File: config.mk
export PLATFORM = asap7
export DESIGN_NAME = uart_baud_ctrl_flat
export DESIGN_NICKNAME = d
export VERILOG_FILES = /design/src/rtl/uart_baud_ctrl_if.sv /design/src/rtl/uart_baud_ctrl.sv /design/src/flat_wrapper.sv
export SDC_FILE = /design/constraint.sdc
export NUM_CORES = 1
export LEC_CHECK = 0
export BUFFER_PORTS_ARGS = -buffer_cell BUFx4_ASAP7_75t_R
export CAP_MARGIN = 15
export CORE_ASPECT_RATIO = 0.75
export CORE_MARGIN = 2
export CORE_UTILIZATION = 45
export CORNER = BC
export DETAILED_ROUTE_END_ITERATION = 6
export GPL_ROUTABILITY_DRIVEN = 0
export PLACE_DENSITY = 0.68
export SETUP_SLACK_MARGIN = 15.0
export SLEW_MARGIN = 20
export SYNTH_ARGS = -nofsm -noshare
export SYNTH_HDL_FRONTEND = slang
export SYNTH_SLANG_ARGS = --single-unit
File: constraint.sdc
# times in ps, capacitances in fF
create_clock -name clk -period 310 [get_ports clk]
set_input_delay 77.5 -clock clk [delete_from_list [all_inputs] [get_ports clk]]
set_output_delay 77.5 -clock clk [all_outputs]
set_load 3 [all_outputs]
File: src/rtl/uart_baud_ctrl_if.sv
// rtl/uart_baud_ctrl_if.sv - register-file side bundle of the baud-rate sequencer
interface uart_baud_ctrl_if #(
    parameter int CNT_W = 24
);
    logic             cfg_wr;
    logic [15:0]      cfg_wdata;
    logic             ab_start;
    logic             baud_en;
    logic [15:0]      divisor;
    logic             ab_busy;
    logic             ab_done;
    logic             ab_err;
    logic [1:0]       ab_err_code;
    logic [CNT_W-1:0] measured;

    modport master (
        output cfg_wr, cfg_wdata, ab_start,
        input  baud_en, divisor, ab_busy, ab_done, ab_err, ab_err_code, measured
    );

    modport slave (
        input  cfg_wr, cfg_wdata, ab_start,
        output baud_en, divisor, ab_busy, ab_done, ab_err, ab_err_code, measured
    );
endinterface

File: src/rtl/uart_baud_ctrl.sv
// rtl/uart_baud_ctrl.sv - baud generator divisor owner with manual load and auto-baud
module uart_baud_ctrl #(
    parameter int OVS_LOG2  = 4,
    parameter int CNT_W     = 24,
    parameter int MIN_PULSE = 8,
    parameter int MAX_CNT   = 2**24-1
) (
    input  logic              clk,
    input  logic              rst_n,
    input  logic              rx,
    uart_baud_ctrl_if.slave   bus
);
    localparam int               SHIFT = OVS_LOG2 + 1;
    localparam logic [CNT_W-1:0] MAX_C = CNT_W'(MAX_CNT);
    localparam logic [CNT_W-1:0] MIN_C = CNT_W'(MIN_PULSE);
    localparam logic [CNT_W:0]   ROUND = (CNT_W+1)'(2**(SHIFT-1));
    localparam logic [CNT_W-1:0] Q_MAX = CNT_W'(65536);

    typedef enum logic [2:0] {IDLE, WAIT_FALL, MEASURE, CALC, QUIESCE0, QUIESCE1} state_t;

    state_t           state_q, state_d;
    logic             rx_m_q, rx_s_q;
    logic [CNT_W-1:0] wait_q, wait_d, cnt_q, cnt_d, measured_q, measured_d;
    logic [15:0]      pend_q, pend_d, divisor_q, divisor_d;
    logic             auto_q, auto_d, baud_en_q, baud_en_d, busy_q, busy_d;
    logic             done_q, done_d, err_q, err_d;
    logic [1:0]       code_q, code_d;

    logic [CNT_W-1:0] wait_inc, cnt_inc, q;
    logic [CNT_W:0]   sum;

    assign wait_inc = (wait_q == MAX_C) ? wait_q : wait_q + 1'b1;
    assign cnt_inc  = (cnt_q == MAX_C) ? cnt_q : cnt_q + 1'b1;
    // One extra bit keeps the rounding add from overflowing near the top of the range.
    assign sum      = {1'b0, measured_q} + ROUND;
    assign q        = CNT_W'(sum >> SHIFT);

    always_comb begin
        state_d    = state_q;
        wait_d     = wait_q;
        cnt_d      = cnt_q;
        measured_d = measured_q;
        pend_d     = pend_q;
        divisor_d  = divisor_q;
        auto_d     = auto_q;
        baud_en_d  = baud_en_q;
        busy_d     = busy_q;
        code_d     = code_q;
        done_d     = 1'b0;
        err_d      = 1'b0;
        case (state_q)
            IDLE: begin
                if (bus.cfg_wr) begin
                    pend_d    = bus.cfg_wdata;
                    auto_d    = 1'b0;
                    busy_d    = 1'b1;
                    baud_en_d = 1'b0;
                    state_d   = QUIESCE0;
                end else if (bus.ab_start) begin
                    code_d  = 2'd0;
                    wait_d  = '0;
                    auto_d  = 1'b1;
                    busy_d  = 1'b1;
                    state_d = WAIT_FALL;
                end
            end
            WAIT_FALL: begin
                wait_d = wait_inc;
                if (!rx_s_q) begin
                    cnt_d   = CNT_W'(1);
                    state_d = MEASURE;
                end else if (wait_inc == MAX_C) begin
                    err_d   = 1'b1;
                    code_d  = 2'd1;
                    busy_d  = 1'b0;
                    state_d = IDLE;
                end
            end
            MEASURE: begin
                if (!rx_s_q) begin
                    cnt_d = cnt_inc;
                    if (cnt_inc == MAX_C) begin
                        err_d   = 1'b1;
                        code_d  = 2'd2;
                        busy_d  = 1'b0;
                        state_d = IDLE;
                    end
                end else if (cnt_q < MIN_C) begin
                    // Glitch: resume waiting; the wait budget keeps running.
                    state_d = WAIT_FALL;
                end else begin
                    measured_d = cnt_q;
                    state_d    = CALC;
                end
            end
            CALC: begin
                if (q < CNT_W'(2) || q > Q_MAX) begin
                    err_d   = 1'b1;
                    code_d  = 2'd3;
                    busy_d  = 1'b0;
                    state_d = IDLE;
                end else begin
                    pend_d    = 16'(q - 1'b1);
                    baud_en_d = 1'b0;
                    state_d   = QUIESCE0;
                end
            end
            QUIESCE0: begin
                divisor_d = pend_q;
                state_d   = QUIESCE1;
            end
            QUIESCE1: begin
                baud_en_d = (pend_q != 16'd0);
                busy_d    = 1'b0;
                done_d    = auto_q;
                state_d   = IDLE;
            end
            default: state_d = IDLE;
        endcase
    end

    always_ff @(posedge clk or negedge rst_n) begin
        if (!rst_n) begin
            state_q    <= IDLE;
            rx_m_q     <= 1'b1;
            rx_s_q     <= 1'b1;
            wait_q     <= '0;
            cnt_q      <= '0;
            measured_q <= '0;
            pend_q     <= '0;
            divisor_q  <= '0;
            auto_q     <= 1'b0;
            baud_en_q  <= 1'b0;
            busy_q     <= 1'b0;
            done_q     <= 1'b0;
            err_q      <= 1'b0;
            code_q     <= '0;
        end else begin
            state_q    <= state_d;
            rx_m_q     <= rx;
            rx_s_q     <= rx_m_q;
            wait_q     <= wait_d;
            cnt_q      <= cnt_d;
            measured_q <= measured_d;
            pend_q     <= pend_d;
            divisor_q  <= divisor_d;
            auto_q     <= auto_d;
            baud_en_q  <= baud_en_d;
            busy_q     <= busy_d;
            done_q     <= done_d;
            err_q      <= err_d;
            code_q     <= code_d;
        end
    end

    assign bus.baud_en     = baud_en_q;
    assign bus.divisor     = divisor_q;
    assign bus.ab_busy     = busy_q;
    assign bus.ab_done     = done_q;
    assign bus.ab_err      = err_q;
    assign bus.ab_err_code = code_q;
    assign bus.measured    = measured_q;
endmodule
File: src/flat_wrapper.sv
// flat-port wrapper written by rule: the top's interface ports become plain ports
module uart_baud_ctrl_flat 
#(
    parameter int OVS_LOG2  = 4,
    parameter int CNT_W     = 24,
    parameter int MIN_PULSE = 8,
    parameter int MAX_CNT   = 2**24-1
)
  (clk, rst_n, rx, bus_cfg_wr, bus_cfg_wdata, bus_ab_start, bus_baud_en, bus_divisor, bus_ab_busy, bus_ab_done, bus_ab_err, bus_ab_err_code, bus_measured);
  uart_baud_ctrl_if #(.CNT_W(CNT_W)) bus_i ();
  input  logic clk;
  input  logic rst_n;
  input  logic rx;
  input wire logic [$bits(bus_i.cfg_wr)-1:0] bus_cfg_wr;
  input wire logic [$bits(bus_i.cfg_wdata)-1:0] bus_cfg_wdata;
  input wire logic [$bits(bus_i.ab_start)-1:0] bus_ab_start;
  output wire logic [$bits(bus_i.baud_en)-1:0] bus_baud_en;
  output wire logic [$bits(bus_i.divisor)-1:0] bus_divisor;
  output wire logic [$bits(bus_i.ab_busy)-1:0] bus_ab_busy;
  output wire logic [$bits(bus_i.ab_done)-1:0] bus_ab_done;
  output wire logic [$bits(bus_i.ab_err)-1:0] bus_ab_err;
  output wire logic [$bits(bus_i.ab_err_code)-1:0] bus_ab_err_code;
  output wire logic [$bits(bus_i.measured)-1:0] bus_measured;
  assign bus_i.cfg_wr = bus_cfg_wr;
  assign bus_i.cfg_wdata = bus_cfg_wdata;
  assign bus_i.ab_start = bus_ab_start;
  assign bus_baud_en = bus_i.baud_en;
  assign bus_divisor = bus_i.divisor;
  assign bus_ab_busy = bus_i.ab_busy;
  assign bus_ab_done = bus_i.ab_done;
  assign bus_ab_err = bus_i.ab_err;
  assign bus_ab_err_code = bus_i.ab_err_code;
  assign bus_measured = bus_i.measured;
  uart_baud_ctrl #(.OVS_LOG2(OVS_LOG2), .CNT_W(CNT_W), .MIN_PULSE(MIN_PULSE), .MAX_CNT(MAX_CNT)) u_core (.clk(clk), .rst_n(rst_n), .rx(rx), .bus(bus_i));
endmodule
* After elaboration in Yosys (flattened, before gate mapping) *
Cells that the tools add are included.

word-level totals
  logic and storage cells = 110
  output and inout port bits = 46
  flip-flop bits (word level) = 116
  input port bits = 21

cells by class
  equality and inequality tests = 22
  add/subtract/negate cells = 4
  bitwise logic cells = 1
  mux-type cells = 47
  reductions and logical operators = 19
  order comparisons = 3

operators by type and width
  operator                 number
  $mux W24                 6
  $eq A24 B24 Y1 const B   4
  $pmux W24 S2             2
  $add A24 B1 Y24 const B  2
  $mux W16                 2
  $pmux W16 S2             1
  $add A24 B5 Y25 const B  1
  $lt A24 B4 Y1 const B    1
  $mux W3                  7
  $gt A20 B17 Y1 const B   1
  $lt A20 B2 Y1 const B    1
  $reduce_and A3 Y1        6
  $mux W1                  16
  $mux W2                  8
  $reduce_bool A16 Y1      1
  $sub A16 B1 Y16 const B  1
  $pmux W3 S5              1
  $ne A2 B2 Y1 const B     6
  $ne A2 B1 Y1 const B     4
  $pmux W2 S4              1
  $reduce_and A8 Y1        1
  $reduce_bool A2 Y1       4
  $reduce_and A7 Y1        1
  $eq A3 B2 Y1 const B     2
  other kinds (13)         16

* Depth between registers and ports, before layout *
Gate-level depths: netlist (run 1).

  depth after elaboration = 6
  gate-level depth with buffers = 11
  depth with buffers taken out = 8

* Least setup slack after synthesis (run 1) *
Ideal clock, no wire load.

  path type = reg2reg
  start = reg u_core.wait_q[8]
  end = reg u_core.code_q[0] (netlist: u_core.bus.ab_err_code[0])
  cell stages (with the launch flop) = 10
  path slack = 10.6 ps
  setup time = 14.7 ps
  buffers on the path = 1
  data arrival time = 284.8 ps
  data required time = 295.3 ps
  clock period less this slack = 299.4 ps
  cell sequence = DFFASRHQNx1 OR4x2 OR3x2 BUFx6f OA21x2 OR4x1 OR5x1 OR3x4 OAI21x1 AO21x2

between the ends
  cells in the longest elaborated chain, start to end = 5
  elaborated cells between the ends (all ways) = 6
  classes of those cells = add/sub (1); eq/ne (3); mux (1); reduce/logical (1)

RTL lines
  what                                               line                   source
  start: declaration                                 uart_baud_ctrl.sv:23   logic [CNT_W-1:0] wait_q, wait_d, cnt_q, cnt_d, measured_q, measured_d;
  start signal: assignment                           uart_baud_ctrl.sv:142  wait_q <= wait_d;
  $add A24 B1 Y24 or $eq A24 B24 Y1 (tied branches)  uart_baud_ctrl.sv:32   assign wait_inc = (wait_q == MAX_C) ? wait_q : wait_q + 1'b1;
  $mux W24 (*)                                       uart_baud_ctrl.sv:32
  $eq A24 B24 Y1 (*)                                 uart_baud_ctrl.sv:72   end else if (wait_inc == MAX_C) begin
  $ne A2 B1 Y1 (no line) (*)                         --
  $reduce_and A8 Y1 (no line) (*)                    --
  end signal: assignment                             uart_baud_ctrl.sv:152  code_q <= code_d;
  end: declaration                                   uart_baud_ctrl.sv:27   logic [1:0] code_q, code_d;

Every way passes the cells marked *; elsewhere a longest branch is shown, timed or not.
A chain may end at the register's enable or synchronous reset.

* Final worst setup path (run 1) *
  start = reg u_core.wait_q[12]
  end = reg u_core.code_q[1] (netlist: u_core.bus.ab_err_code[1])

Same word-level chain as after synthesis.

==> results.py, run 1 <==
metrics = {
    "synthesis": {
        "ys.flop_type": "DFFASRHQNx1",
        "avgSynthCellArea_um2": 0.137,
        "yosysWarnings": 1,
        "ys_types": 40,
        "synth-seq-cells": 116,
        "synth_cells": 778,
        "ys_seq_area_share_pct": 41.3,
        "async_flop_share_pct": 100,
        "netlist_area_um2": 107,
    },
    "timing": {
        "worst_slack_ps": 20.5,
        "setup_viol": 0,
        "timing.final.hold_violations": 0,
        "finClkSkew_ps": 4.49,
        "relSlewSlack_pct": 52.3,
        "finalCritPeriodShare_pct": 93.4,
        "timing.fmax_mhz": 3450,
        "finalHoldWorstSlack_ps": 19.2,
        "slew_viol_final": 0,
        "period_needed_ps": 289,
        "worstMarginPinSlew_ps": 153,
        "rsz0062_at_grt": "true",
        "tns_ps": 0,
    },
    "global_route": {
        "grt_start_max_net_pins": 55,
        "overflow": 0,
        "grt_pass1_wl_um": 3740,
        "grt_pass1_vias": 7092,
        "grt_usage_pct": 7.57,
    },
    "critical_path": {
        "r2r_setup_slack_ps": 21,
        "critPathMaxFanout": 7,
        "startpoint": "u_core.wait_q[12]",
        "r2r-start": "u_core.wait_q[12]",
        "timing.rr.end": "u_core.bus.ab_err_code[1]",
        "critical_path_arrival_ps": 346,
        "path_class": "reg -> reg",
        "reg2regPathDepth": 8,
        "crit_path_start_kind": "flip-flop",
        "end_kind": "flip-flop",
        "crit_required_ps": 367,
    },
    "min_path": {
        "hold_path_class": "in -> reg",
        "whs_path_depth": 1,
        "min_to": "u_core.rx_m_q",
        "min_from": "rx",
    },
    "placement": {
        "placed_area_um2": 123,
        "hpwl_um": 1800,
        "place_inst": 1070,
        "port_buffers": 66,
        "place_ws_ps": 13.6,
    },
    "cts": {
        "path_clk_slew_ps": 12,
        "cts_root_buf": "BUFx4",
        "cts_tree": "built",
        "clockBufferDepth": 2,
        "htree_levels": 4,
        "cts_buffers": 17,
        "clk_latency_ps": 63,
        "cts_sinks": 116,
    },
    "drt": {
        "drt-wirelength-per-cell_um": 2.15,
        "drcViolationCount": 0,
        "vias_per_cell": 7.36,
        "dr.first_iter.drc_count": 166,
        "first_pass_iters": 4,
        "num_vias": 8185,
        "wl_um": 2390,
        "antenna_left": 0,
    },
    "power_and_ir_drop": {
        "p_leak_nw": 78.7,
        "power_density_nw_per_um2": 17400,
        "peakVddDrop_uv": 6750,
    },
    "die": {
        "coreArea_um2": 230,
        "start_util_pct": 46.4,
        "dieHeight_um": 17.3,
        "pin_count": 67,
        "rows": 48,
        "die_area_um2": 377,
        "die_w_um": 21.8,
    },
    "job": {
        "max-cap-violations": 0,
    },
    "status": {
        "status": "complete, no violations",
    },
    "cells_and_area": {
        "final_nets": 1024,
        "stdcell_count": 1112,
        "final_area_um2": 130,
        "n_antenna_cell": 0,
        "syn2layout_area_growth_pct": 21.9,
        "layout-drive-gt1-share_pct": 35.7,
        "mostFrequentLayoutCells": "DFFASRHQNx1 (116), TIEHIx1 (116), OA21x2 (88)",
    },
}
## critical path, stage by stage, from the launching register on
cell	delay [ps]
DFFASRHQNx1	58
OR5x1	40
OR3x1	30
OA22x2	24
OR4x1	23
OR5x1	42
OA21x2	25
OR3x1	23
AO21x2	17
## Yosys cell counts (all sizes together) (4+ instances only)
library cell  instances  area (µm²)
AND4                 11        1.12
OA21                 88        8.98
OR3                  42        3.76
OAI22                 7        1.02
OAI21                31        3.62
NOR2                 22        1.92
AO21                 52        4.58
OA211                 6       0.700
OR2                  22        1.92
AOI21                11        1.28
XNOR2                27        4.33
AO32                  7       0.816
OR5                   8       0.933
AND3                 22        1.92
AND2                 23        2.01
INV                  83        3.63
BUF                  52        3.94
AOI211                4       0.700
OA31                  5        1.09
AND5                  6       0.700
OR4                  37        3.81
AO221                 5       0.729
NOR3                  4       0.642
DFFASRHQN           116        44.0
NAND2                76        6.65
## report_power, final
group	internal [W]	switching (W)	total [W]
combinational	0.000448	0.000472	0.000921
sequential	0.000599	0.0000967	0.000696
clock	0.000360	0.000290	0.000650
total	0.00141	0.000859	0.00227
## how the worst max path moves through the flow
stage                           endpoint  slack [ps]  cells after the start
3_5_place_dp   u_core.bus.ab_err_code[0]          14                      8
3_3_place_gp   u_core.bus.ab_err_code[0]          16                      8
5_1_grt                 u_core.pend_q[9]          13                      9
4_1_cts               u_core.bus.ab_busy          16                      9
6_report       u_core.bus.ab_err_code[1]          21                      8
2_1_floorplan  u_core.bus.ab_err_code[0]          13                      9
## final cells by class
type	instances	area [µm²]
clock inverter	14	2.04
tap	96	2.80
sequential	116	44.0
inverter	83	3.63
fill	1220	99.7
multi-input combinational	527	55.1
clock buffer	18	3.60
timing repair buffer	142	13.7
tie	116	5.07
## metal layers
layer  vias to the layer above  GRT usage (%)  wire, µm
M1                        3034              -         -
M2                        4511           19.6       973
M3                         567           13.3      1070
M4                          67           2.17       276
M5                           3           2.11        69
M6                           3              0         0
M7                           -              0         0
## metrics by stage
stage | utilization [%] | total power, W
floorplan | - | 0.00143
detailed placement | 53.7 | 0.00162
global placement | 53.7 | 0.00162
finish | 56.6 | 0.00227
CTS | 56.3 | 0.00227
global route | 56.6 | 0.00234
## repair_timing
action                     4_1_cts  5_1_grt
gates cloned                     0        1
setup endpoints to repair        2       21
hold buffers                     0        0
setup buffers                    3        6
resized for setup                0        3
pin swaps                        2        3
## flip-flops by register name (all words and copies together), names as in the netlist, 2 cells and up
signal                  flops
u_core.bus.measured        24
u_core.cnt_q               24
u_core.wait_q              24
u_core.bus.divisor         16
u_core.pend_q              16
u_core.state_q              3
u_core.bus.ab_err_code      2
## kinds of logic (layout without fill, tap and decap cells)
kind of cell           after synthesis  in the layout  synth area share, %
other                                1            116               0.0411
AND/OR/NAND/NOR                    273            274                 23.8
AO/OA/AOI/OAI                      224            224                 23.4
flip-flops                         116            116                 41.3
XOR/XNOR                            29             29                 4.37
buffers and inverters              135            257                 7.10
No activity file was read; power rests on OpenSTA's default activity.
==> inputs of run 2 (changes only) <==
==> constraint.sdc (replaced) <==
# times in ps, capacitances in fF
create_clock -name clk -period 310 [get_ports clk]
set_input_delay 46.5 -clock clk [delete_from_list [all_inputs] [get_ports clk]]
set_output_delay 46.5 -clock clk [all_outputs]
set_load 3 [all_outputs]
==> run 2 against run 1 <==
Effect of this change:
- cell count rose by 0.90%
- global-route usage is 0.059 points higher
- combinational power is 2% higher
- non-clock buffer count rose by 11
- sequential power about the same
- maximum frequency fell by 0.98%
- power rose by 0.68%
- clock skew shrank 0.56 ps
- sequential share of layout area shrank 0.12 points
- critical path type unchanged
==> results.py, run 2 (synthesis results as in run 1) <==
metrics = {
    "die": {
        "die_area_um2": 377,
        "die_w_um": 21.8,
        "coreArea_um2": 230,
        "pin_count": 67,
        "dieHeight_um": 17.3,
        "rows": 48,
        "start_util_pct": 46.4,
    },
    "timing": {
        "slew_viol_final": 0,
        "worstMarginPinSlew_ps": 111,
        "timing.fmax_mhz": 3420,
        "timing.final.hold_violations": 0,
        "rsz0062_at_grt": "true",
        "period_needed_ps": 292,
        "tns_ps": 0,
        "finalCritPeriodShare_pct": 94.3,
        "setup_viol": 0,
        "relSlewSlack_pct": 65.2,
        "finClkSkew_ps": 3.93,
        "finalHoldWorstSlack_ps": 6.76,
    },
    "cts": {
        "cts_tree": "built",
        "htree_levels": 4,
        "cts_root_buf": "BUFx4",
        "clockBufferDepth": 2,
        "clk_latency_ps": 62,
        "path_clk_slew_ps": 12,
        "cts_buffers": 17,
        "cts_sinks": 116,
    },
    "job": {
        "max-cap-violations": 0,
    },
    "drt": {
        "num_vias": 8083,
        "wl_um": 2410,
        "first_pass_iters": 4,
        "antenna_left": 0,
        "dr.first_iter.drc_count": 211,
        "vias_per_cell": 7.20,
        "drt-wirelength-per-cell_um": 2.15,
        "drcViolationCount": 0,
    },
    "cells_and_area": {
        "mostFrequentLayoutCells": "DFFASRHQNx1 (116), TIEHIx1 (116), OA21x2 (88)",
        "final_nets": 1034,
        "syn2layout_area_growth_pct": 22.4,
        "n_antenna_cell": 0,
        "layout-drive-gt1-share_pct": 36.3,
        "fillers": 1230,
        "final_area_um2": 130,
    },
    "critical_path": {
        "slowest_delay_ps": 46,
        "crit_path_start_kind": "flip-flop",
        "path_class": "reg -> reg",
        "r2r-start": "u_core.wait_q[9]",
        "critical_path.cell_chain": "OR4x2 -> OR3x2 -> BUFx6f -> OA21x2 -> OR4x1 -> OR5x1 -> OR3x4 -> OAI21x1 -> AO21x2",
        "reg2regPathDepth": 9,
        "r2r_setup_slack_ps": 18,
        "end_kind": "flip-flop",
        "slowest_stage": "DFFASRHQNx1",
        "timing.rr.end": "u_core.bus.ab_err_code[0]",
        "crit_required_ps": 358,
        "critical_path_arrival_ps": 340,
        "critPathMaxFanout": 8,
    },
    "placement": {
        "placed_area_um2": 124,
        "port_buffers": 66,
        "hpwl_um": 1830,
    },
    "global_route": {
        "overflow": 0,
        "grt_pass1_wl_um": 3760,
        "grt_pass1_vias": 7085,
        "grt_start_max_net_pins": 41,
        "grt_usage_pct": 7.63,
    },
    "min_path": {
        "hold_path_class": "in -> reg",
        "min_from": "bus_cfg_wr",
        "whs_path_depth": 3,
        "min_to": "u_core.auto_q",
    },
    "status": {
        "status": "complete, no violations",
    },
    "power_and_ir_drop": {
        "p_leak_nw": 79.5,
        "peakVddDrop_uv": 5520,
        "power_density_nw_per_um2": 17500,
    },
}
-- run 2: cell count changes in the layout (fill, tap and decap cells not counted), sizes merged --
cell     change
BUF         +11
INV          +1
CKINVDC      -1
OR3          -1
-- run 2: what timing repair did --
action	CTS	global route
endpoints found under the setup margin	2	16
hold buffers	4	1
pin swaps	2	11
setup buffers	2	9
hold endpoints to repair	12	3
resized for setup	0	3
-- run 2: through the flow --
step	utilization, %	power [W]	cells	setup WS, ps
after floorplan	-	0.00143	893	12.9
after global placement	53.8	0.00163	1074	17.3
after detailed placement	53.8	0.00163	1074	13.5
after CTS	56.4	0.00228	1112	15.8
after global routing	56.8	0.00236	1122	11.0
final	56.8	0.00228	1122	17.7
-- run 2: area by class of cell --
| class | instances | area (µm²) | share of cell area (%) |
|---|---|---|---|
| sequential | 116 | 44.0 | 33.7 |
| tap | 96 | 2.80 | 2.15 |
| tie | 116 | 5.07 | 3.89 |
| clock inverter | 14 | 1.81 | 1.39 |
| inverter | 83 | 3.63 | 2.78 |
| clock buffer | 18 | 3.60 | 2.76 |
| timing repair buffer | 153 | 14.5 | 11.1 |
| multi-input combinational | 526 | 55.0 | 42.2 |
-- run 2: worst max-delay path by stage --
| stage | start | end |
|---|---|---|
| CTS | u_core.wait_q[10] | u_core.bus.ab_err_code[0] |
| global route | u_core.wait_q[9] | u_core.bus.ab_err_code[0] |
| finish | u_core.wait_q[9] | u_core.bus.ab_err_code[0] |
| floorplan | u_core.wait_q[8] | u_core.bus.ab_err_code[0] |
| detailed placement | u_core.wait_q[10] | u_core.bus.ab_err_code[0] |
| global placement | u_core.wait_q[10] | u_core.bus.ab_err_code[0] |
-- run 2: layer usage --
layer | vias to the layer above | GRT usage, % | routed length, µm
M7 | - | 0 | 0
M6 | 0 | 0 | 0
M5 | 0 | 1.89 | 66
M4 | 70 | 2.26 | 276
M3 | 536 | 13.6 | 1080
M2 | 4425 | 19.6 | 994
M1 | 3052 | - | -
-- run 2: power by group --
group          switching [W]  internal [W]  leakage [nW]
clock network       0.000290      0.000359          4.54
registers          0.0000965      0.000599          12.6
logic               0.000476      0.000462          62.4
total               0.000862       0.00142          79.5
-- run 2: critical path: cells and delay by family (launching register included) --
family,cells,cell delay [ps]
compound gates,3,41
buf+inv,1,18
flops,1,46
simple gates,5,169
==> inputs of run 3 (changes only) <==
PLACE_DENSITY = 0.66   (was 0.68)
clock period = 360 ps   (was 310 ps; I/O delays follow)
==> run 3 against run 2 <==
Effect of this change:
- count of clock-buffer cells in the layout increased by 10
- first-iteration DRC count increased by 6.2%
- core utilization shrank 2.3 points
- clock power decreased by 3%
- critical path type unchanged
- critical endpoint is now u_core.pend_q[15]
==> results.py, run 3 (synthesis results as in run 1) <==
metrics = {
    "die": {
        "rows": 48,
        "coreArea_um2": 230,
        "die_area_um2": 377,
        "dieHeight_um": 17.3,
        "die_w_um": 21.8,
        "start_util_pct": 46.4,
        "pin_count": 67,
    },
    "placement": {
        "hpwl_um": 1730,
        "place_inst": 1026,
        "port_buffers": 66,
    },
    "cts": {
        "htree_levels": 4,
        "cts_sinks": 116,
        "cts_setup_buffers": 0,
        "path_clk_slew_ps": 11,
        "cts_root_buf": "BUFx4",
        "cts_buffers": 17,
        "cts_tree": "built",
        "clk_latency_ps": 62,
        "clockBufferDepth": 2,
    },
    "power_and_ir_drop": {
        "internal_power_w": 0.00130,
        "pwr-share-comb_pct": 36.7,
        "power_density_nw_per_um2": 15900,
        "p_leak_nw": 71.5,
        "finalPower_w": 0.00199,
        "peakVddDrop_uv": 4360,
        "swShare_pct": 34.7,
        "pwr-share-clk_pct": 31.7,
        "p_sw_w": 0.000692,
        "p_seq_share_pct": 31.6,
    },
    "global_route": {
        "grt_pass1_wl_um": 3610,
        "grt_usage_pct": 7.37,
        "grt_start_max_net_pins": 71,
        "grt_pass1_vias": 6641,
        "overflow": 0,
    },
    "critical_path": {
        "critPathMaxFanout": 26,
        "crit_end": "u_core.pend_q[15]",
        "reg2regPathDepth": 9,
        "crit_path_start_kind": "flip-flop",
        "slowest_stage": "DFFASRHQNx1",
        "r2r_setup_slack_ps": 31,
        "end_kind": "flip-flop",
        "slowest_delay_ps": 55,
        "path_class": "reg -> reg",
        "timing.rr.end": "u_core.pend_q[15]",
        "crit_required_ps": 407,
        "path_delay_family": "compound AO/OA/AOI/OAI gates",
        "critical_path.cell_chain": "OR4x1 -> OR3x1 -> AOI22x1 -> OAI21x1 -> AOI211x1 -> OAI21x1 -> BUFx6f -> NAND2x1 -> OA21x2",
        "startpoint": "u_core.bus.measured[9]",
        "cp_num_buf_inv": 1,
        "cp_common_cell": "OAI21x1",
        "path_depth": 9,
        "critical_path_arrival_ps": 376,
        "r2r-start": "u_core.bus.measured[9]",
    },
    "drt": {
        "antenna_left": 0,
        "first_pass_iters": 3,
        "vias_per_cell": 7.39,
        "wl_um": 2320,
        "m2_length_um": 1010,
        "wl_m4_um": 193,
        "drt-wirelength-per-cell_um": 2.19,
        "num_vias": 7830,
        "drcViolationCount": 0,
        "dr.first_iter.drc_count": 224,
        "dr_wl_m3_um": 1060,
    },
    "timing": {
        "tns_ps": 0,
        "timing.final.hold_violations": 0,
        "relSlewSlack_pct": 38.5,
        "slew_viol_final": 0,
        "finalCritPeriodShare_pct": 91.3,
        "finClkSkew_ps": 4.17,
        "rsz0062_at_grt": "false",
        "period_needed_ps": 329,
        "timing.fmax_mhz": 3040,
        "worstMarginPinSlew_ps": 197,
        "setup_viol": 0,
    },
    "cells_and_area": {
        "n_antenna_cell": 0,
        "layout-drive-gt1-share_pct": 32.0,
        "final_nets": 971,
        "syn2layout_area_growth_pct": 17.5,
        "stdcell_count": 1059,
        "fillers": 1265,
        "mostFrequentLayoutCells": "DFFASRHQNx1 (116), TIEHIx1 (116), OA21x2 (88)",
    },
    "job": {
        "max-cap-violations": 0,
    },
    "min_path": {
        "hold_path_class": "in -> async",
    },
    "status": {
        "status": "complete, no violations",
    },
}
## run 3: layout make-up
type	count	area [µm²]	area share (%)
clock buffers	28	5.44	4.34
clock inverters	4	0.321	0.256
inverters	83	3.63	2.90
multi-input cells	526	55.0	43.9
flip-flops and latches	116	44.0	35.1
well taps	96	2.80	2.24
tie cells	116	5.07	4.05
repair buffers	90	9.00	7.19
## run 3: worst reg2reg max path, stage by stage (launching register included)
cell and delay (ps):
DFFASRHQNx1 55, OR4x1 40, OR3x1 47, AOI22x1 34
OAI21x1 14, AOI211x1 26, OAI21x1 29, BUFx6f 30
NAND2x1 20, OA21x2 17
## run 3: what timing repair did
action                                 CTS  global route
resized for setup                        0             0
hold buffers                             1             0
endpoints found under the hold margin    1             0
## run 3: routing by layer
layer / part of all wire, % / GRT usage (%)
M2: 43 / 18.9
M3: 45 / 13.4
M4: 8.3 / 1.98
M5: 2.7 / 1.84
M6: 0 / 0
M7: 0 / 0
## run 3: metrics by stage
stage                     worst slack [ps]  instance area, µm²  hold slack [ps]  util, %
after detailed placement              39.3                 119             31.3     52.0
final                                 31.3                 125             3.06     54.5
after CTS                             36.5                 125             1.20     54.5
after global routing                  21.3                 125            0.856     54.5
after global placement                44.8                 119             31.3     52.0
after floorplan                       60.6                 112             28.2        -
## run 3: worst min path at each step
| stage | to | slack [ps] |
|---|---|---|
| detailed placement | u_core.rx_s_q | 31 |
| global placement | u_core.rx_s_q | 31 |
| finish | u_core.wait_q[10] | 3 |
| floorplan | u_core.rx_m_q | 28 |
| CTS | u_core.auto_q | 1 |
| global route | u_core.auto_q | 0.9 |
## run 3: power by group through the flow
stage	combinational, W	clock (W)	sequential, W
4_1_cts	0.000735	0.000639	0.000627
2_1_floorplan	0.000623	0	0.000604
3_3_place_gp	0.000730	0	0.000634
6_report	0.000731	0.000631	0.000628
5_1_grt	0.000766	0.000657	0.000634
3_5_place_dp	0.000733	0	0.000634
